The PDK used here is ASAP7 with modified .lib files: the timing, capacitance and power values were changed, while the .lef, .gds and wire RC files are unchanged. All results below are for the modified .lib, and differ from what the original PDK gives.

## src/rtl/ex_stage_pkg.sv

```systemverilog
// Shared types and encodings for the execute stage of the 16-bit core.
// ALU and branch codes must stay aligned with the ALU and decoder.
package ex_stage_pkg;

  localparam int unsigned DATA_W = 16;
  localparam int unsigned REG_AW = 3;

  typedef enum logic [2:0] {
    ALU_ADD = 3'd0,
    ALU_SUB = 3'd1,
    ALU_AND = 3'd2,
    ALU_OR  = 3'd3,
    ALU_NOT = 3'd4,
    ALU_SLL = 3'd5,
    ALU_SRA = 3'd6,
    ALU_SRL = 3'd7
  } alu_op_e;

  typedef enum logic [1:0] {
    BR_NONE = 2'd0,
    BR_EQZ  = 2'd1,
    BR_NEZ  = 2'd2,
    BR_JMP  = 2'd3
  } br_e;

  localparam logic [REG_AW-1:0] REG_ZERO = '0;

  typedef struct packed {
    logic              valid;
    alu_op_e           alu_ctrl;
    logic [REG_AW-1:0] rs1;
    logic [REG_AW-1:0] rs2;
    logic [REG_AW-1:0] rd;
    logic [DATA_W-1:0] rdata1;
    logic [DATA_W-1:0] rdata2;
    logic [DATA_W-1:0] imm;
    logic [DATA_W-1:0] pc_next;
    logic              use_imm;
    logic              reg_write;
    logic              mem_read;
    logic              mem_write;
    br_e               branch;
  } idex_t;

  typedef struct packed {
    logic              valid;
    logic              reg_write;
    logic              mem_read;
    logic              mem_write;
    logic [REG_AW-1:0] rd;
    logic [DATA_W-1:0] result;
    logic [DATA_W-1:0] store_data;
  } exmem_t;

endpackage

```

## src/rtl/ex_stage_fwd_mux.sv

```systemverilog
// Operand forwarding select: MEM result beats WB result beats register file.
// Register zero always reads as zero regardless of any pending write.
module fwd_mux
  import ex_stage_pkg::*;
(
  input  logic [REG_AW-1:0] addr,
  input  logic [DATA_W-1:0] rf_data,
  input  logic              mem_we,
  input  logic [REG_AW-1:0] mem_rd,
  input  logic [DATA_W-1:0] mem_data,
  input  logic              wb_we,
  input  logic [REG_AW-1:0] wb_rd,
  input  logic [DATA_W-1:0] wb_data,
  output logic [DATA_W-1:0] data_c
);

  // addr != 0 together with equality implies the source rd is nonzero
  always_comb begin
    data_c = rf_data;
    if (addr == REG_ZERO) begin
      data_c = '0;
    end else if (mem_we && (mem_rd == addr)) begin
      data_c = mem_data;
    end else if (wb_we && (wb_rd == addr)) begin
      data_c = wb_data;
    end
  end

endmodule

```

## src/rtl/ex_stage.sv

```systemverilog
// Execute stage: ID/EX register, operand forwarding, ALU drive, branch
// resolution, load-use detection and the EX/MEM register.
module ex_stage
  import ex_stage_pkg::*;
(
  input  logic              clk,
  input  logic              rst,
  input  logic              IdValid,
  input  logic [2:0]        IdAluCtrl,
  input  logic [REG_AW-1:0] IdRs1,
  input  logic [REG_AW-1:0] IdRs2,
  input  logic [REG_AW-1:0] IdRd,
  input  logic [DATA_W-1:0] IdRdata1,
  input  logic [DATA_W-1:0] IdRdata2,
  input  logic [DATA_W-1:0] IdImm,
  input  logic              IdUseImm,
  input  logic              IdRegWrite,
  input  logic              IdMemRead,
  input  logic              IdMemWrite,
  input  logic [1:0]        IdBranch,
  input  logic [DATA_W-1:0] IdPcNext,
  input  logic              MemRegWrite,
  input  logic [REG_AW-1:0] MemRd,
  input  logic [DATA_W-1:0] MemData,
  input  logic              WbRegWrite,
  input  logic [REG_AW-1:0] WbRd,
  input  logic [DATA_W-1:0] WbData,
  output logic [DATA_W-1:0] Src1,
  output logic [DATA_W-1:0] Src2,
  output logic [2:0]        AluCtrl1,
  input  logic [DATA_W-1:0] Result1,
  input  logic              Zero1,
  output logic              ExMemValid,
  output logic              ExMemRegWrite,
  output logic              ExMemMemRead,
  output logic              ExMemMemWrite,
  output logic [DATA_W-1:0] ExMemResult,
  output logic [DATA_W-1:0] ExMemStoreData,
  output logic [REG_AW-1:0] ExMemRd,
  output logic              BranchTaken,
  output logic [DATA_W-1:0] BranchTarget,
  output logic              LoadUseStall
);

  idex_t             idex_q, idex_d;
  exmem_t            exmem_q, exmem_d;
  logic [DATA_W-1:0] fwd1_c, fwd2_c;

  fwd_mux u_fwd_rs1 (
    .addr    (idex_q.rs1),
    .rf_data (idex_q.rdata1),
    .mem_we  (MemRegWrite),
    .mem_rd  (MemRd),
    .mem_data(MemData),
    .wb_we   (WbRegWrite),
    .wb_rd   (WbRd),
    .wb_data (WbData),
    .data_c  (fwd1_c)
  );

  fwd_mux u_fwd_rs2 (
    .addr    (idex_q.rs2),
    .rf_data (idex_q.rdata2),
    .mem_we  (MemRegWrite),
    .mem_rd  (MemRd),
    .mem_data(MemData),
    .wb_we   (WbRegWrite),
    .wb_rd   (WbRd),
    .wb_data (WbData),
    .data_c  (fwd2_c)
  );

  assign LoadUseStall = idex_q.valid && idex_q.mem_read && (idex_q.rd != REG_ZERO) &&
                        IdValid && ((idex_q.rd == IdRs1) ||
                                    ((idex_q.rd == IdRs2) && !IdUseImm));

  assign BranchTarget = idex_q.pc_next + idex_q.imm;

  // Branch resolution from the ALU zero flag of the instruction in EX
  always_comb begin
    BranchTaken = 1'b0;
    if (idex_q.valid) begin
      case (idex_q.branch)
        BR_JMP:  BranchTaken = 1'b1;
        BR_EQZ:  BranchTaken = Zero1;
        BR_NEZ:  BranchTaken = !Zero1;
        default: BranchTaken = 1'b0;
      endcase
    end
  end

  // ALU drive; an empty slot keeps the ALU computing 0 + 0
  always_comb begin
    Src1     = '0;
    Src2     = '0;
    AluCtrl1 = ALU_ADD;
    if (idex_q.valid) begin
      Src1 = fwd1_c;
      if (idex_q.branch != BR_NONE) begin
        AluCtrl1 = ALU_SUB;
      end else begin
        AluCtrl1 = idex_q.alu_ctrl;
        Src2     = idex_q.use_imm ? idex_q.imm : fwd2_c;
      end
    end
  end

  // A redirect or a load-use hazard inserts a fully cleared slot
  always_comb begin
    idex_d = '0;
    if (!BranchTaken && !LoadUseStall && IdValid) begin
      idex_d.valid     = 1'b1;
      idex_d.alu_ctrl  = alu_op_e'(IdAluCtrl);
      idex_d.rs1       = IdRs1;
      idex_d.rs2       = IdRs2;
      idex_d.rd        = IdRd;
      idex_d.rdata1    = IdRdata1;
      idex_d.rdata2    = IdRdata2;
      idex_d.imm       = IdImm;
      idex_d.pc_next   = IdPcNext;
      idex_d.use_imm   = IdUseImm;
      idex_d.reg_write = IdRegWrite;
      idex_d.mem_read  = IdMemRead;
      idex_d.mem_write = IdMemWrite;
      idex_d.branch    = br_e'(IdBranch);
    end
  end

  always_comb begin
    exmem_d            = '0;
    exmem_d.valid      = idex_q.valid;
    exmem_d.reg_write  = idex_q.valid && idex_q.reg_write;
    exmem_d.mem_read   = idex_q.valid && idex_q.mem_read;
    exmem_d.mem_write  = idex_q.valid && idex_q.mem_write;
    exmem_d.rd         = idex_q.rd;
    exmem_d.result     = Result1;
    exmem_d.store_data = fwd2_c;
  end

  always_ff @(posedge clk or negedge rst) begin
    if (!rst) begin
      idex_q  <= '0;
      exmem_q <= '0;
    end else begin
      idex_q  <= idex_d;
      exmem_q <= exmem_d;
    end
  end

  assign ExMemValid     = exmem_q.valid;
  assign ExMemRegWrite  = exmem_q.reg_write;
  assign ExMemMemRead   = exmem_q.mem_read;
  assign ExMemMemWrite  = exmem_q.mem_write;
  assign ExMemResult    = exmem_q.result;
  assign ExMemStoreData = exmem_q.store_data;
  assign ExMemRd        = exmem_q.rd;

endmodule

```

## config.mk

```make
export PLATFORM = asap7
export DESIGN_NAME = ex_stage
export DESIGN_NICKNAME = d
export VERILOG_FILES = /design/src/rtl/ex_stage_pkg.sv /design/src/rtl/ex_stage_fwd_mux.sv /design/src/rtl/ex_stage.sv
export SDC_FILE = /design/constraint.sdc
export NUM_CORES = 1
export LEC_CHECK = 0
export CAP_MARGIN = 10
export CORE_MARGIN = 0.5
export CORE_UTILIZATION = 54
export CORNER = TC
export DETAILED_ROUTE_END_ITERATION = 10
export DONT_BUFFER_PORTS = 1
export PLACE_DENSITY = 0.74
export SKIP_LAST_GASP = 1
export SLEW_MARGIN = 15
export SYNTH_ARGS = -nofsm -noshare
export SYNTH_HDL_FRONTEND = slang
export SYNTH_SLANG_ARGS = --single-unit
export TC_NLDM_LIB_FILES = /design/modified/asap7sc7p5t_AO_RVT_TT_nldm_211120.lib /design/modified/asap7sc7p5t_INVBUF_RVT_TT_nldm_220122.lib /design/modified/asap7sc7p5t_OA_RVT_TT_nldm_211120.lib /design/modified/asap7sc7p5t_SIMPLE_RVT_TT_nldm_211120.lib /design/modified/asap7sc7p5t_SEQ_RVT_TT_nldm_220123.lib
```

## constraint.sdc

```tcl
# times in ps, capacitances in fF
create_clock -name clk -period 535 [get_ports clk]
set_input_delay 26.75 -clock clk [delete_from_list [all_inputs] [get_ports clk]]
set_output_delay 26.75 -clock clk [all_outputs]
set_load 2 [all_outputs]
```

## asap7_excerpts/config.mk

```make
# From asap7/config.mk (excerpt)
# The design's config.mk overrides what is set with ?=.
export DONT_USE_CELLS          = *x1p*_ASAP7* *xp*_ASAP7*
export DONT_USE_CELLS          += SDF* ICG*
export MIN_ROUTING_LAYER       ?= M2
export MIN_CLK_ROUTING_LAYER   ?= M4
export MAX_ROUTING_LAYER       ?= M7
```

## asap7_excerpts/tech.lef

```lef
# From asap7/lef/asap7_tech_1x_201209.lef (excerpt)
LAYER M1
  TYPE ROUTING ;
  DIRECTION VERTICAL ;
  PITCH 0.036 ;
  WIDTH 0.018 ;
END M1
LAYER M2
  TYPE ROUTING ;
  DIRECTION HORIZONTAL ;
  WIDTH 0.018 ;
  PITCH 0.045 0.036 ;
END M2
LAYER M3
  TYPE ROUTING ;
  DIRECTION VERTICAL ;
  PITCH 0.036 ;
  WIDTH 0.018 ;
END M3
LAYER M4
  TYPE ROUTING ;
  DIRECTION HORIZONTAL ;
  PITCH 0.048 ;
  WIDTH 0.024 ;
END M4
LAYER M5
  TYPE ROUTING ;
  DIRECTION VERTICAL ;
  PITCH 0.048 ;
  WIDTH 0.024 ;
END M5
LAYER M6
  TYPE ROUTING ;
  DIRECTION HORIZONTAL ;
  PITCH 0.064 ;
  WIDTH 0.032 ;
END M6
LAYER M7
  TYPE ROUTING ;
  DIRECTION VERTICAL ;
  PITCH 0.064 ;
  WIDTH 0.032 ;
  TYPE ROUTING ;
  DIRECTION VERTICAL ;
END M7
# From asap7/lef/asap7sc7p5t_28_R_1x_220121a.lef (excerpt)
SITE asap7sc7p5t
  CLASS CORE ;
  SIZE 0.054 BY 0.270 ;
END asap7sc7p5t
```

## asap7_excerpts/setRC.tcl

```tcl
# From asap7/setRC.tcl (excerpt)
# Resistance in kohm and capacitance in fF, per um of wire. Final timing uses extracted values instead.
set_layer_rc -layer M2 -resistance 4.62311E-02 -capacitance 1.84542E-01
set_layer_rc -layer M3 -resistance 3.63251E-02 -capacitance 1.53955E-01
set_layer_rc -layer M4 -resistance 2.03083E-02 -capacitance 1.89434E-01
set_layer_rc -layer M5 -resistance 1.93005E-02 -capacitance 1.71593E-01
set_layer_rc -layer M6 -resistance 1.18619E-02 -capacitance 1.76146E-01
set_layer_rc -layer M7 -resistance 1.25311E-02 -capacitance 1.47030E-01
set_wire_rc -signal -resistance 3.23151E-02 -capacitance 1.73323E-01
set_wire_rc -clock -resistance 5.13971E-02 -capacitance 1.44549E-01
```

## asap7_excerpts/modified/cells.lib

```liberty
/* modified .lib (not the original values) */
/* Excerpt of the modified library that the flow read. Cells: for some kinds of gate, the type with
   the most total area after synthesis of the first run. It also covers part of the worst setup path
   after layout of the first run. Delay tables are given for some arcs of that path, cut to the rows
   and columns near its slews and loads. Of an arc's conditions, only those that set its delay on
   the path are kept. The other tables are samples, cut to their first index points. Units and
   nominal conditions, the same in each file, are given once. Everything else is left out. */
/* /design/modified/asap7sc7p5t_AO_RVT_TT_nldm_211120.lib (modified) */
library (asap7sc7p5t_AO_RVT_TT_nldm_211120) {
  delay_model : table_lookup;
  capacitive_load_unit (1,ff);
  leakage_power_unit : "1pW";
  time_unit : "1ps";
  voltage_unit : "1V";
  nom_voltage : 0.7;
  lu_table_template (delay_template_7x7_x1) {
    variable_1 : input_net_transition;
    variable_2 : total_output_net_capacitance;
  }
  cell (AO21x1_ASAP7_75t_R) {
    area : 0.08748;
    leakage_power () {
      value : 149.24;
    }
    pin (Y) {
      direction : output;
      function : "(A1 * A2) + (B)";
      timing () {
        related_pin : "A1";
        timing_sense : positive_unate;
        timing_type : combinational;
        cell_rise (delay_template_7x7_x1) {
          index_1 ("5, 10");
          index_2 ("0.72, 1.44, 2.88");
          values ( \
            "28.1036, 33.6196, 43.6428", \
            "29.971, 35.4843, 45.4983" \
          );
        }
      }
    }
    pin (A1) {
      direction : input;
      capacitance : 0.500422;
    }
    pin (A2) {
      direction : input;
      capacitance : 0.513018;
    }
    pin (B) {
      direction : input;
      capacitance : 0.513663;
    }
  }
}
/* /design/modified/asap7sc7p5t_INVBUF_RVT_TT_nldm_220122.lib (modified) */
library (asap7sc7p5t_INVBUF_RVT_TT_nldm_211120) {
  lu_table_template (delay_template_7x7_x1) {
    variable_1 : input_net_transition;
    variable_2 : total_output_net_capacitance;
  }
  cell (BUFx2_ASAP7_75t_R) {
    area : 0.0729;
    leakage_power () {
      value : 260.574;
    }
    pin (Y) {
      direction : output;
      function : "A";
      timing () {
        related_pin : "A";
        timing_sense : positive_unate;
        timing_type : combinational;
        cell_rise (delay_template_7x7_x1) {
          index_1 ("5, 10, 20");
          index_2 ("1.44, 2.88, 5.76");
          values ( \
            "19.71, 23.5689, 30.5227", \
            "21.7789, 25.5568, 32.638", \
            "25.5389, 29.3422, 36.2654" \
          );
        }
      }
    }
    pin (A) {
      direction : input;
      capacitance : 0.454137;
    }
  }
  cell (INVx1_ASAP7_75t_R) {
    area : 0.04374;
    leakage_power () {
      value : 86.97;
    }
    pin (Y) {
      direction : output;
      function : "!A";
      timing () {
        related_pin : "A";
        timing_sense : negative_unate;
        timing_type : combinational;
        cell_rise (delay_template_7x7_x1) {
          index_1 ("5, 10, 20");
          index_2 ("0.72, 1.44");
          values ( \
            "8.35765, 11.9079", \
            "10.5262, 14.0552", \
            "14.0278, 18.475" \
          );
        }
      }
    }
    pin (A) {
      direction : input;
      capacitance : 0.657124;
    }
  }
}
/* /design/modified/asap7sc7p5t_OA_RVT_TT_nldm_211120.lib (modified) */
library (asap7sc7p5t_OA_RVT_TT_nldm_211120) {
  lu_table_template (delay_template_7x7_x1) {
    variable_1 : input_net_transition;
    variable_2 : total_output_net_capacitance;
  }
  cell (OA21x2_ASAP7_75t_R) {
    area : 0.10206;
    leakage_power () {
      value : 272.068;
    }
    pin (Y) {
      direction : output;
      function : "(A1 * B) + (A2 * B)";
      timing () {
        related_pin : "A1";
        timing_sense : positive_unate;
        timing_type : combinational;
        cell_fall (delay_template_7x7_x1) {
          index_1 ("10, 20");
          index_2 ("1.44, 2.88");
          values ( \
            "33.6565, 38.3154", \
            "37.0381, 41.6916" \
          );
        }
      }
      timing () {
        related_pin : "A2";
        timing_sense : positive_unate;
        timing_type : combinational;
        cell_fall (delay_template_7x7_x1) {
          index_1 ("20, 40");
          index_2 ("1.44, 2.88, 5.76");
          values ( \
            "37.873, 42.5136, 50.2059", \
            "45.9379, 50.6054, 58.3302" \
          );
        }
      }
    }
    pin (A1) {
      direction : input;
      capacitance : 0.493669;
    }
    pin (A2) {
      direction : input;
      capacitance : 0.520553;
    }
    pin (B) {
      direction : input;
      capacitance : 0.509662;
    }
  }
}
/* /design/modified/asap7sc7p5t_SIMPLE_RVT_TT_nldm_211120.lib (modified) */
library (asap7sc7p5t_SIMPLE_RVT_TT_nldm_211120) {
  lu_table_template (delay_template_7x7_x1) {
    variable_1 : input_net_transition;
    variable_2 : total_output_net_capacitance;
  }
  power_lut_template (power_template_7x7_x1) {
    variable_1 : input_transition_time;
    variable_2 : total_output_net_capacitance;
  }
  cell (AND2x2_ASAP7_75t_R) {
    area : 0.08748;
    leakage_power () {
      value : 152.782;
    }
    pin (Y) {
      direction : output;
      function : "(A * B)";
      timing () {
        related_pin : "A";
        timing_sense : positive_unate;
        timing_type : combinational;
        cell_rise (delay_template_7x7_x1) {
          index_1 ("5, 10, 20");
          index_2 ("1.44, 2.88");
          values ( \
            "38.2621, 45.3176", \
            "40.6472, 47.6814", \
            "45.1928, 52.215" \
          );
        }
      }
      internal_power () {
        related_pin : "B";
        rise_power (power_template_7x7_x1) {
          index_1 ("5, 10, 20");
          index_2 ("1.44, 2.88, 5.76");
          values ( \
            "0.168093, 0.175703, 0.183495", \
            "0.164846, 0.172373, 0.180344", \
            "0.158998, 0.163366, 0.170317" \
          );
        }
      }
    }
    pin (A) {
      direction : input;
      capacitance : 0.449493;
    }
    pin (B) {
      direction : input;
      capacitance : 0.489479;
    }
  }
  cell (FAx1_ASAP7_75t_R) {
    area : 0.20412;
    pin (CON) {
      direction : output;
      function : "(!A * !B) + (!A * !CI) + (!B * !CI)";
      timing () {
        related_pin : "CI";
        timing_sense : negative_unate;
        timing_type : combinational;
        when : "(A * !B)";
        cell_fall (delay_template_7x7_x1) {
          index_1 ("20, 40");
          index_2 ("1.44, 2.88, 5.76");
          values ( \
            "41.5264, 56.7253, 86.3519", \
            "53.1252, 68.3132, 98.2973" \
          );
        }
      }
    }
    pin (SN) {
      direction : output;
      function : "(A * B * !CI) + (A * !B * CI) + (!A * B * CI) + (!A * !B * !CI)";
    }
    pin (A) {
      direction : input;
      capacitance : 1.97312;
    }
    pin (B) {
      direction : input;
      capacitance : 2.15645;
    }
    pin (CI) {
      direction : input;
      capacitance : 1.61402;
    }
  }
  cell (MAJx2_ASAP7_75t_R) {
    area : 0.13122;
    leakage_power () {
      value : 241.868;
    }
    pin (Y) {
      direction : output;
      function : "(A * B) + (A * C) + (B * C)";
      timing () {
        related_pin : "A";
        timing_sense : positive_unate;
        timing_type : combinational;
        when : "(B * !C)";
        cell_fall (delay_template_7x7_x1) {
          index_1 ("10, 20, 40");
          index_2 ("1.44, 2.88");
          values ( \
            "48.8496, 55.2041", \
            "54.5245, 60.8772", \
            "65.6373, 71.984" \
          );
        }
      }
    }
    pin (A) {
      direction : input;
      capacitance : 0.645427;
    }
    pin (B) {
      direction : input;
      capacitance : 1.21793;
    }
    pin (C) {
      direction : input;
      capacitance : 1.03573;
    }
  }
  cell (NAND2x1_ASAP7_75t_R) {
    area : 0.08748;
    leakage_power () {
      value : 95.7973;
    }
    pin (Y) {
      direction : output;
      function : "(!A) + (!B)";
      timing () {
        related_pin : "A";
        timing_sense : negative_unate;
        timing_type : combinational;
        cell_rise (delay_template_7x7_x1) {
          index_1 ("5, 10");
          index_2 ("0.72, 1.44, 2.88");
          values ( \
            "10.7922, 13.875, 19.8877", \
            "12.5762, 15.7602, 21.7528" \
          );
        }
      }
    }
    pin (A) {
      direction : input;
      capacitance : 0.851557;
    }
    pin (B) {
      direction : input;
      capacitance : 0.851685;
    }
  }
  cell (NOR2x1_ASAP7_75t_R) {
    area : 0.08748;
    leakage_power () {
      value : 104.22;
    }
    pin (Y) {
      direction : output;
      function : "(!A * !B)";
      timing () {
        related_pin : "B";
        timing_sense : negative_unate;
        timing_type : combinational;
        cell_rise (delay_template_7x7_x1) {
          index_1 ("40, 80");
          index_2 ("1.44, 2.88");
          values ( \
            "28.1712, 38.4476", \
            "36.374, 50.0951" \
          );
        }
      }
    }
    pin (A) {
      direction : input;
      capacitance : 0.821115;
    }
    pin (B) {
      direction : input;
      capacitance : 0.834088;
    }
  }
  cell (OR2x2_ASAP7_75t_R) {
    area : 0.08748;
    leakage_power () {
      value : 217.77;
    }
    pin (Y) {
      direction : output;
      function : "(A) + (B)";
      timing () {
        related_pin : "A";
        timing_sense : positive_unate;
        timing_type : combinational;
        cell_rise (delay_template_7x7_x1) {
          index_1 ("5, 10, 20");
          index_2 ("1.44, 2.88");
          values ( \
            "19.4377, 22.982", \
            "21.2911, 24.8522", \
            "24.8288, 28.3438" \
          );
        }
      }
    }
    pin (A) {
      direction : input;
      capacitance : 0.587792;
    }
    pin (B) {
      direction : input;
      capacitance : 0.604086;
    }
  }
  cell (TIEHIx1_ASAP7_75t_R) {
    area : 0.04374;
    leakage_power () {
      value : 0.84176;
    }
    pin (H) {
      direction : output;
      function : "1";
    }
  }
  cell (XNOR2x2_ASAP7_75t_R) {
    area : 0.16038;
    leakage_power () {
      value : 397.382;
    }
    pin (Y) {
      direction : output;
      function : "(A * B) + (!A * !B)";
      timing () {
        related_pin : "B";
        timing_sense : negative_unate;
        timing_type : combinational;
        when : "!A";
        cell_rise (delay_template_7x7_x1) {
          index_1 ("10, 20");
          index_2 ("1.44, 2.88");
          values ( \
            "56.7984, 63.064", \
            "62.4994, 68.8123" \
          );
        }
      }
      internal_power () {
        related_pin : "B";
        when : "!A";
        rise_power (power_template_7x7_x1) {
          index_1 ("5, 10");
          index_2 ("1.44, 2.88");
          values ( \
            "0.308505, 0.313443", \
            "0.306011, 0.310744" \
          );
        }
      }
    }
    pin (A) {
      direction : input;
      capacitance : 0.87539;
    }
    pin (B) {
      direction : input;
      capacitance : 0.846313;
    }
  }
}
/* /design/modified/asap7sc7p5t_SEQ_RVT_TT_nldm_220123.lib (modified) */
library (asap7sc7p5t_SEQ_RVT_TT_nldm_220123) {
  lu_table_template (delay_template_7x7) {
    variable_1 : input_net_transition;
    variable_2 : total_output_net_capacitance;
  }
  power_lut_template (passive_power_template_7x1) {
    variable_1 : input_transition_time;
  }
  cell (DFFASRHQNx1_ASAP7_75t_R) {
    area : 0.37908;
    leakage_power () {
      value : 444.375;
    }
    pin (QN) {
      direction : output;
      function : "IQN";
      timing () {
        related_pin : "CLK";
        timing_sense : non_unate;
        timing_type : rising_edge;
        cell_fall (delay_template_7x7) {
          index_1 ("5, 10, 20");
          index_2 ("1.44, 2.88");
          values ( \
            "90.1062, 104.185", \
            "92.7797, 106.865", \
            "97.9862, 112.075" \
          );
        }
      }
    }
    pin (CLK) {
      direction : input;
      capacitance : 0.50456;
      internal_power () {
        when : "(!D * !RESETN * !SETN * !QN)";
        rise_power (passive_power_template_7x1) {
          index_1 ("5, 10");
          values ( \
            "0.317747, 0.314289" \
          );
        }
      }
    }
    pin (D) {
      direction : input;
      capacitance : 0.61223;
    }
    pin (RESETN) {
      direction : input;
      capacitance : 0.806371;
    }
    pin (SETN) {
      direction : input;
      capacitance : 1.1766;
    }
    ff (IQN,IQNN) {
      clear : "!SETN";
      clocked_on : "CLK";
      next_state : "!D";
      preset : "!RESETN";
    }
  }
}
```

(results with the modified .lib)
## The excerpt's cells in the synthesized netlist of the first run

Cells by type:

| library cell | count | total area (µm²) |
|---|---|---|
| DFFASRHQNx1 | 122 | 46.248 |
| AND2x2 | 105 | 9.185 |
| XNOR2x2 | 31 | 4.972 |
| OA21x2 | 44 | 4.491 |
| NAND2x1 | 42 | 3.674 |
| AO21x1 | 34 | 2.974 |
| BUFx2 | 35 | 2.552 |
| INVx1 | 54 | 2.362 |
| NOR2x1 | 23 | 2.012 |
| MAJx2 | 14 | 1.837 |
| OR2x2 | 13 | 1.137 |
| FAx1 | 1 | 0.204 |
| TIEHIx1 | 1 | 0.044 |
| types not in the excerpt (16) | 98 | 11.985 |
| all cells | 617 | 93.676 |

## Worst setup path after layout of the first run, arc by arc

With extracted wires. A load is pins plus wire; the timer also models wire resistance, so a delay can differ from the table's value at that load.

- Path type: register to output
- Launch clock arrival: 92.4 ps

Arcs:

| library cell | arc | edge in and out | input wire delay (ps) | input transition (ps) | fanout | output load (fF) | arc delay (ps) |
|---|---|---|---|---|---|---|---|
| DFFASRHQNx1 | CLK->QN | rise->fall | 0.0 | 18.7 | 2 | 1.68 | 99.6 |
| NOR2x1 | B->Y | fall->rise | 0.1 | 45.9 | 1 | 1.75 | 31.6 |
| FAx1 | CI->CON | rise->fall | 0.1 | 39.3 | 2 | 2.09 | 59.5 |
| MAJx2 | C->Y | fall->fall | 0.1 | 75.4 | 1 | 0.68 | 74.8 |
| MAJx2 | A->Y | fall->fall | 0.0 | 19.5 | 2 | 1.51 | 54.5 |
| OA22x2 | A1->Y | fall->fall | 0.2 | 22.3 | 3 | 2.34 | 41.9 |
| OA21x2 | A2->Y | fall->fall | 0.4 | 20.6 | 2 | 1.50 | 38.3 |
| OA21x2 | A1->Y | fall->fall | 0.1 | 15.5 | 1 | 0.87 | 33.7 |
| XNOR2x2 | B->Y | fall->rise | 0.1 | 12.4 | 1 | 2.16 | 61.2 |

- Data arrival time: 588.8 ps
- Required time: 508.2 ps
- Path slack: -80.6 ps

(results with the modified .lib)
==> results of run 1 <==
## cell usage after synthesis
master / number
TIEHIx1: 1
FAx1: 1
AOI21x1: 1
NOR2x1: 23
OR4x1: 5
BUFx6f: 2
INVx1: 54
MAJx2: 14
OR3x1: 8
OR2x2: 13
NOR3x1: 3
DFFASRHQNx1: 122
XOR2x2: 16
AND2x2: 105
NAND3x1: 2
XOR2x1: 3
OAI21x1: 2
AO21x1: 34
OA22x2: 1
OA221x2: 1
BUFx3: 11
XNOR2x2: 31
AND4x2: 1
AND3x1: 4
OA211x2: 37
NAND2x1: 42
BUFx2: 35
OA21x2: 44
OR5x1: 1
## power breakdown
part	internal, mW	total [mW]	leakage (nW)	switching [mW]
Clock	0.102	0.241	13.7	0.139
Combinational	0.0814	0.170	133	0.0886
Sequential	0.246	0.257	30.2	0.0111
## cell type report
class | count | area [µm²]
multi-input combinational | 393 | 43.1
inverter | 54 | 2.36
tap | 96 | 2.80
tie | 122 | 5.34
fill | 602 | 30.8
timing repair buffer | 436 | 33.4
clock inverter | 14 | 2.17
sequential | 122 | 46.2
clock buffer | 18 | 3.81
## timing repair
item                                   4_1_cts  5_1_grt
hold buffers                               175      196
pin swaps                                   28       26
endpoints found under the hold margin      237      115
gates cloned                                 4        0
setup endpoints to repair                   41       41
setup buffers                               42       12
## flip-flops by register name, summed over array words and instances (netlist names)
| register | cells |
|---|---|
| ExMemStoreData | 16 |
| ExMemMemRead | 1 |
| ExMemRegWrite | 1 |
| exmem_d | 4 |
| ExMemRd | 3 |
| ExMemValid | 1 |
| ExMemResult | 16 |
| ExMemMemWrite | 1 |
| idex_q | 79 |
## worst max-delay path: cells and delay by family (launching register included)
| family | cells | cell delay (ps) |
|---|---|---|
| fa+ha+maj | 3 | 189 |
| compound gates | 3 | 114 |
| flops | 1 | 100 |
| xor+xnor | 1 | 61 |
| simple gates | 1 | 32 |
## placed cells by master, fill, tap and decap left out, types with 3 or more instances in the layout
cell | Yosys | routed
BUFx6f | 2 | 4
XOR2x2 | 16 | 16
BUFx10 | 0 | 18
BUFx3 | 11 | 58
NOR2x1 | 23 | 7
OA21x2 | 44 | 44
AND2x4 | 0 | 11
AND3x1 | 4 | 4
XOR2x1 | 3 | 3
TIEHIx1 | 1 | 122
OR2x2 | 13 | 13
OR3x1 | 8 | 7
INVx2 | 0 | 3
XNOR2x2 | 31 | 31
OR4x1 | 5 | 5
NAND2x1 | 42 | 41
DFFASRHQNx1 | 122 | 122
BUFx2 | 35 | 369
AO21x1 | 34 | 34
OA211x2 | 37 | 37
MAJx2 | 14 | 14
AND2x2 | 105 | 94
INVx1 | 54 | 54
NOR2x2 | 0 | 16
INVx5 | 0 | 5
CKINVDCx5p33 | 0 | 3
## final timing paths
path                        startpoint          endpoint  depth (start not counted)  slack [ps]
max                          idex_q[6]  BranchTarget[12]                          8         -81
min                        IdRdata2[0]        idex_q[38]                          4           3
max reg2reg                exmem_d[34]        idex_q[34]                          7          19
min reg2reg                  idex_q[2]     ExMemMemWrite                          1          77
max in group asynchronous          rst        idex_q[44]                          5         417
min in group asynchronous          rst        ExMemRd[0]                          5          13
## through the flow
step                      cells  cell area, µm²  total power [mW]
final                      1255             139             0.668
after global routing       1255             139             0.683
after CTS                  1048             124             0.633
after detailed placement    796            99.0             0.371
after global placement      796            99.0             0.370
after floorplan             738            99.0             0.362
## per-layer routing
| metal | vias to the layer above | global-route usage |
|---|---|---|
| M1 | 2896 | - |
| M5 | 4 | 0.0510 |
| M4 | 207 | 0.0510 |
| M6 | 0 | 0 |
| M3 | 861 | 0.293 |
| M2 | 4358 | 0.255 |
| M7 | - | 0 |
## cells by family after synthesis
group / count (synthesis)
XOR/XNOR: 50
other: 1
flip-flops: 122
adder cells (fa/ha/maj): 15
AO/OA/AOI/OAI: 120
AND/OR/NAND/NOR: 207
buffers and inverters: 102
==> metrics.txt, run 1 <==
Clock Path Buffers 2; Slew @ Worst Pin 275 ps; initial drt markers 176; CP endpoint kind output pin; skew final 6.93 ps; WP data arrival 589 ps; post-synthesis sequential area ratio 0.494; Max Cap Viol 0; Worst Slack Setup Final -80.6 ps; peak supply drop 2.12 mV; Data required, critical path 508 ps; Setup TNS -1268 ps; Ys Warns 1; drt wl/cell 2.24 µm; Synth area leader DFFASRHQNx1; Crit Path Class register to output pin; final worst-path cycle share 1.15; M2 WL 746 µm; outcome finished with violations; fin util 0.819; clock sink count 122; Initial Util 0.551; Final Hold Slack 3.21 ps; TritonCTS clock tree built; HPWL Detailed 1420 µm; failing checks setup timing; Synth area leaders DFFASRHQNx1 (49%), AND2x2 (9.8%), XNOR2x2 (5.3%), OA21x2 (4.8%), OA211x2 (4.6%); number of global-route vias before repair 6900; Simple-Gate Fraction of Synth Area 0.199; Top Ports 234; first-pass GRT wire length 3300 µm; Post-Route WL 2810 µm; largest net degree at the start of global routing 123; Via Count 8326; share of cells above drive strength 1 0.648; #FFs+latches synth 122; Max FO, Critical Path 3; Critical Path Start Type register; port buffer count 0; unique cell type count in the Yosys netlist 29; Num CTS Buffers 17; area share of the largest cell type after synthesis 0.494; adder and majority gate portion of the synthesized area 0.0218; Slowest Stage Delay on Critical Path 100 ps; Setup-failing EPs final 40; ant diodes 0; Via density 6.63; Clock transition at path regs 20 ps; GPL Wtd Cong 0.591; final hold violation count 0; total gr overflow 0; core box area 170 µm²; Clk Latency, worst-skew pair 94 ps; Synth Area per Inst 0.152 µm²; Antenna Nets Post-Route 0; die height 14.2 µm; dpl ws 7.40 ps; xor/xnor share of the synthesized area 0.0861; Leakage 177 nW; DRC Markers 0; wire length on M4 363 µm; fmax 1620 MHz; CTS root buf BUFx4; CP cell instances NOR2x1 > FAx1 > MAJx2 > MAJx2 > OA22x2 > OA21x2 > OA21x2 > XNOR2x2; Hold Path Class primary input to register; GRT Total Usage 0.133; relative slew slack 0.140; Layout area overhead 48.6%; RSZ-0062 raised after global routing yes; Crit-path slowest cell DFFASRHQNx1; synthesized instance count 617; die span in x 14.2 µm; die area 201 µm²; row cnt 48; power density cells 4790 mW/mm²; count of final max-slew check failures 0; M3 wire length 1540 µm; htree depth 4; clock period minus worst slack 616 ps; Nets 1289; mapped cell area 93.7 µm²; drt pass-1 iters 4; complex-gate fraction of the synthesized area 0.134; largest family of logic cells by synthesized area simple AND/OR/NAND/NOR gates
(Power assumes the default switching activity.)
==> run 2, diff against run 1 <==
--- a/config.mk
+++ b/config.mk
@@ -5,13 +5,14 @@
 export SDC_FILE = /design/constraint.sdc
 export NUM_CORES = 1
 export LEC_CHECK = 0
+export ABC_CLOCK_PERIOD_IN_PS = 535
 export CAP_MARGIN = 10
 export CORE_MARGIN = 0.5
 export CORE_UTILIZATION = 54
 export CORNER = TC
 export DETAILED_ROUTE_END_ITERATION = 10
 export DONT_BUFFER_PORTS = 1
-export PLACE_DENSITY = 0.74
+export PLACE_DENSITY_LB_ADDON = 0.1
 export SKIP_LAST_GASP = 1
 export SLEW_MARGIN = 15
 export SYNTH_ARGS = -nofsm -noshare
(results with the modified .lib)
==> run 2 against run 1 <==
Against the previous run: the run ends with hold timing, setup timing unresolved; cell area increased by 0.44%; utilization increased by 0.36 points; wire length decreased by 3.2%; first-iteration DRC count decreased by 28%; via count decreased by 1.3%; fmax decreased by 1.4%; combinational power about the same; clock skew increased by 0.65 ps.
==> metrics.txt, run 2 (synthesis results as in run 1) <==
Layout area overhead 49.3%; GRT Total Usage 0.128; Worst Slack Setup Final -89.6 ps; M4 Use GR 0.0543; clock sink count 122; Largest register FFs 79; core box area 170 µm²; Data required, critical path 508 ps; Nets 1296; HPWL Detailed 1460 µm; RSZ-0062 raised after global routing yes; Max Cap Viol 0; count of final max-slew check failures 0; Post-Route WL 2720 µm; GR Util M2 0.257; total gr overflow 0; Crit Path Class register to output pin; CTS root buf BUFx4; peak supply drop 2.06 mV; fmax 1600 MHz; Leakage 179 nW; Initial Util 0.551; most common cell after layout, fill and taps aside BUFx2; Hold Path Class primary input to register; drt pass-1 iters 4; clock period minus worst slack 625 ps; failing checks hold timing, setup timing; number of global-route vias before repair 6592; htree depth 4; ant diodes 0; Final Hold Slack -2.06 ps; Slew @ Worst Pin 255 ps; dpl ws 11.4 ps; TritonCTS clock tree built; worst path bufs/invs 0; global routing M3 resource utilization 0.263; Max FO, Critical Path 3; DRC Markers 0; relative slew slack 0.202; Via Count 8217; Crit-path slowest cell DFFASRHQNx1; initial drt markers 127; final hold violation count 1; Antenna Nets Post-Route 0; share of cells above drive strength 1 0.652; outcome finished with violations; GPL Wtd Cong 0.606; port buffer count 0; final worst-path cycle share 1.17; Top Ports 234; Critical Path Start Type register; power density cells 4830 mW/mm²; Num CTS Buffers 17; die height 14.2 µm; Setup-failing EPs final 39; largest net degree at the start of global routing 123; Slowest Stage Delay on Critical Path 96 ps; Clock Path Buffers 2; Via density 6.51; first-pass GRT wire length 3140 µm; row cnt 48; Largest Register idex_q; Clock transition at path regs 17 ps; die span in x 14.2 µm; die area 201 µm²; CP cell instances NOR2x1 > FAx1 > MAJx2 > MAJx2 > OA22x2 > OA21x2 > OA21x2 > XNOR2x2; CP delay by family, top adder cells; fin util 0.822; most frequent cells in the layout BUFx2 (382), DFFASRHQNx1 (122), TIEHIx1 (122); skew final 7.58 ps; Clk Latency, worst-skew pair 95 ps; WP data arrival 598 ps; CP endpoint kind output pin; Setup TNS -1299 ps; drt wl/cell 2.15 µm; GRT busiest layer M3
[run 2: area by class of cell]
class	count	area, µm²
Clock buffer	19	4.24
Clock inverter	13	1.72
Fill cell	652	30.2
Inverter	54	2.36
Multi-Input combinational cell	393	43.1
Sequential cell	122	46.2
Tap cell	96	2.80
Tie cell	122	5.34
Timing Repair Buffer	443	34.0
[run 2: routing by layer]
layer / wire [µm] / share of wire / up-vias
M7: 0 / 0 / -
M6: 0 / 0 / 0
M5: 143 / 0.053 / 0
M4: 373 / 0.14 / 181
M3: 1450 / 0.53 / 797
M2: 753 / 0.28 / 4329
M1: - / - / 2910
[run 2: metrics by stage]
| step | total power, mW | instances | cell area [µm²] | hold WS [ps] |
|---|---|---|---|---|
| after CTS | 0.641 | 1031 | 121 | -76.5 |
| after floorplan | 0.362 | 738 | 99.0 | -6.05 |
| after global routing | 0.691 | 1262 | 140 | -4.84 |
| after detailed placement | 0.371 | 795 | 98.9 | -5.65 |
| final | 0.676 | 1262 | 140 | -2.06 |
| after global placement | 0.370 | 795 | 98.9 | -5.51 |
[run 2: path summary, 6_finish.rpt]
kind	startpoint	to	slack, ps	depth (start not counted)
setup / recovery	idex_q[22]	BranchTarget[12]	-90	8
setup reg to reg	exmem_d[32]	idex_q[21]	31	7
min in group asynchronous	rst	ExMemResult[2]	8	5
max in group asynchronous	rst	idex_q[20]	426	5
hold / removal	WbData[0]	ExMemStoreData[0]	-2	3
hold reg to reg	idex_q[4]	ExMemRegWrite	83	1
[run 2: repair_timing]
action | CTS | global route
hold buffers | 173 | 211
hold endpoints to repair | 237 | 115
endpoints found under the setup margin | 43 | 41
cloned | 2 | 4
pin swaps | 18 | 40
setup buffers | 29 | 16
[run 2: worst min-delay path: stages]
cell and delay (ps):
AO21x1 29, OA21x2 35, BUFx2 22
[run 2: power by group]
part	switching, mW	internal, mW
Clock	0.136	0.113
Combinational	0.0881	0.0816
Sequential	0.0110	0.246
Total	0.235	0.440
==> run 3, diff against run 2 <==
--- a/config.mk
+++ b/config.mk
@@ -7,6 +7,7 @@
 export LEC_CHECK = 0
 export ABC_CLOCK_PERIOD_IN_PS = 535
 export CAP_MARGIN = 10
+export CORE_ASPECT_RATIO = 2
 export CORE_MARGIN = 0.5
 export CORE_UTILIZATION = 54
 export CORNER = TC
(results with the modified .lib)
==> run 3 against run 2 <==
Against the previous run: the run ends with setup timing unresolved; utilization shrank 0.20 points; sequential power is essentially flat; wire length grew 3.2%; global-route usage grew 0.072 points; die area grew 0.80%; critical path type unchanged; critical endpoint unchanged; largest cell class unchanged; largest power group unchanged.
==> metrics.txt, run 3 (synthesis results as in run 1) <==
Initial Util 0.553; Num CTS Buffers 17; die span in x 10.3 µm; count of final max-slew check failures 0; initial drt markers 172; CTS root buf BUFx4; Max FO, Critical Path 3; CP endpoint kind output pin; Via Count 8286; port buffer count 0; CP cell instances NOR2x1 > FAx1 > MAJx2 > MAJx2 > OA22x2 > OA21x2 > OA21x2 > XNOR2x2; core box area 170 µm²; Antenna Nets Post-Route 0; Setup TNS -1004 ps; total gr overflow 0; Final Cell Area 139 µm²; most frequent cells in the layout BUFx2 (376), DFFASRHQNx1 (122), TIEHIx1 (122); Post-Route WL 2800 µm; die height 19.6 µm; most common cell after layout, fill and taps aside BUFx2; peak supply drop 2.02 mV; clock share of power 0.347; Placed Cells incl. Taps 838; Slowest Stage Delay on Critical Path 96 ps; RSZ-0062 raised after global routing yes; GRT Total Usage 0.128; Hold Path Class primary input to register; relative slew slack 0.208; fill count 630; failing checks setup timing; Crit Path Class register to output pin; Area after DPL 100 µm²; final hold violation count 0; Slew @ Worst Pin 253 ps; first-pass GRT wire length 3250 µm; row cnt 68; htree depth 4; fmax 1620 MHz; internal power 0.439 mW; Data required, critical path 508 ps; TritonCTS clock tree built; drt pass-1 iters 4; skew final 5.59 ps; Top Ports 234; Clock Path Buffers 2; clock period minus worst slack 619 ps; Multi-input gate area 43.2 µm²; Hold Path Depth 4; outcome finished with violations; register area 46.2 µm²; ant diodes 0; Largest Register idex_q; Worst Slack Setup Final -83.8 ps; Clk Latency, worst-skew pair 93 ps; Largest register FFs 79; Leakage 175 nW; number of global-route vias before repair 6875; Clock transition at path regs 17 ps; final worst-path cycle share 1.16; clock sink count 122; largest net degree at the start of global routing 123; Layout area overhead 48.5%; combinational power share 0.257; share of cells above drive strength 1 0.645; Finished Layout Cells 1288; NetSw 0.211 mW; reg2reg path depth 7; Setup-failing EPs final 39; Via density 6.43; Critical Path Start Type register; Net Sw Frac 0.325; WP data arrival 592 ps; power density cells 4680 mW/mm²; drt wl/cell 2.18 µm; DRC Markers 0; Nets 1284; Max Cap Viol 0; fin util 0.820; die area 202 µm²; Crit-path slowest cell DFFASRHQNx1; sequential power share 0.396; HPWL Detailed 1470 µm; GPL Wtd Cong 0.598
## run 3: changes by cell type in the layout (fill, tap and decap cells not counted), moves of 2 or more
cell	before	now
INVx5	4	0
BUFx6f	6	4
INVx6	3	0
INVx2	2	5
AND2x4	12	15
AND2x2	93	90
BUFx2	382	376
## run 3: timing repair
action | in CTS | in global routing
endpoints found under the setup margin | 42 | 41
hold buffers | 181 | 197
endpoints found under the hold margin | 237 | 115
gates cloned | 3 | 3
setup buffers | 24 | 13
pin swaps | 19 | 23
## run 3: metal layers
layer | up-vias | GRT usage | wire (µm)
M7 | - | 0 | 0
M6 | 0 | 0 | 0
M5 | 0 | 0.0734 | 198
M4 | 196 | 0.0543 | 341
M3 | 860 | 0.296 | 1570
M2 | 4346 | 0.200 | 695
M1 | 2884 | - | -
## run 3: metrics by stage
step	setup WS, ps	total power, mW	hold WS, ps
final	-83.8	0.651	4.73
after global routing	-96.4	0.665	0.933
after CTS	-81.8	0.616	-72.9
after detailed placement	10.3	0.370	-5.29
after global placement	23.7	0.369	-5.50
after floorplan	-1.42	0.362	-6.05
## run 3: path summary, 6_finish.rpt
kind,startpoint,endpoint,slack [ps]
worst max register to register,exmem_d[34],idex_q[64],19
max in group asynchronous,rst,idex_q[81],430
worst min-delay path,MemData[4],ExMemStoreData[4],5
min in group asynchronous,rst,ExMemResult[12],8
worst min register to register,idex_q[4],ExMemRegWrite,84
worst max-delay path,idex_q[6],BranchTarget[12],-84
## run 3: cell type report
type / instances / share of cell area
Timing Repair Buffer: 431 / 0.236
Tie cell: 122 / 0.0384
Clock inverter: 7 / 0.00335
Sequential cell: 122 / 0.333
Clock buffer: 23 / 0.0334
Multi-Input combinational cell: 393 / 0.311
Tap cell: 136 / 0.0285
Inverter: 54 / 0.0170
## run 3: critical path: cells and delay by family (launching register included)
kind / cells / cell delay, ps
adders and majority gates: 3 / 183
and+or+nand+nor: 1 / 34
DFF: 1 / 96
xor gates and xnor gates: 1 / 73
AOI/OAI and AO/OA: 3 / 111
## run 3: power groups by stage
stage	registers [mW]	logic (mW)	clock network, mW
floorplan	0.260	0.102	0
global placement	0.262	0.107	0
detailed placement	0.263	0.108	0
CTS	0.257	0.137	0.223
global route	0.258	0.174	0.233
finish	0.258	0.168	0.226
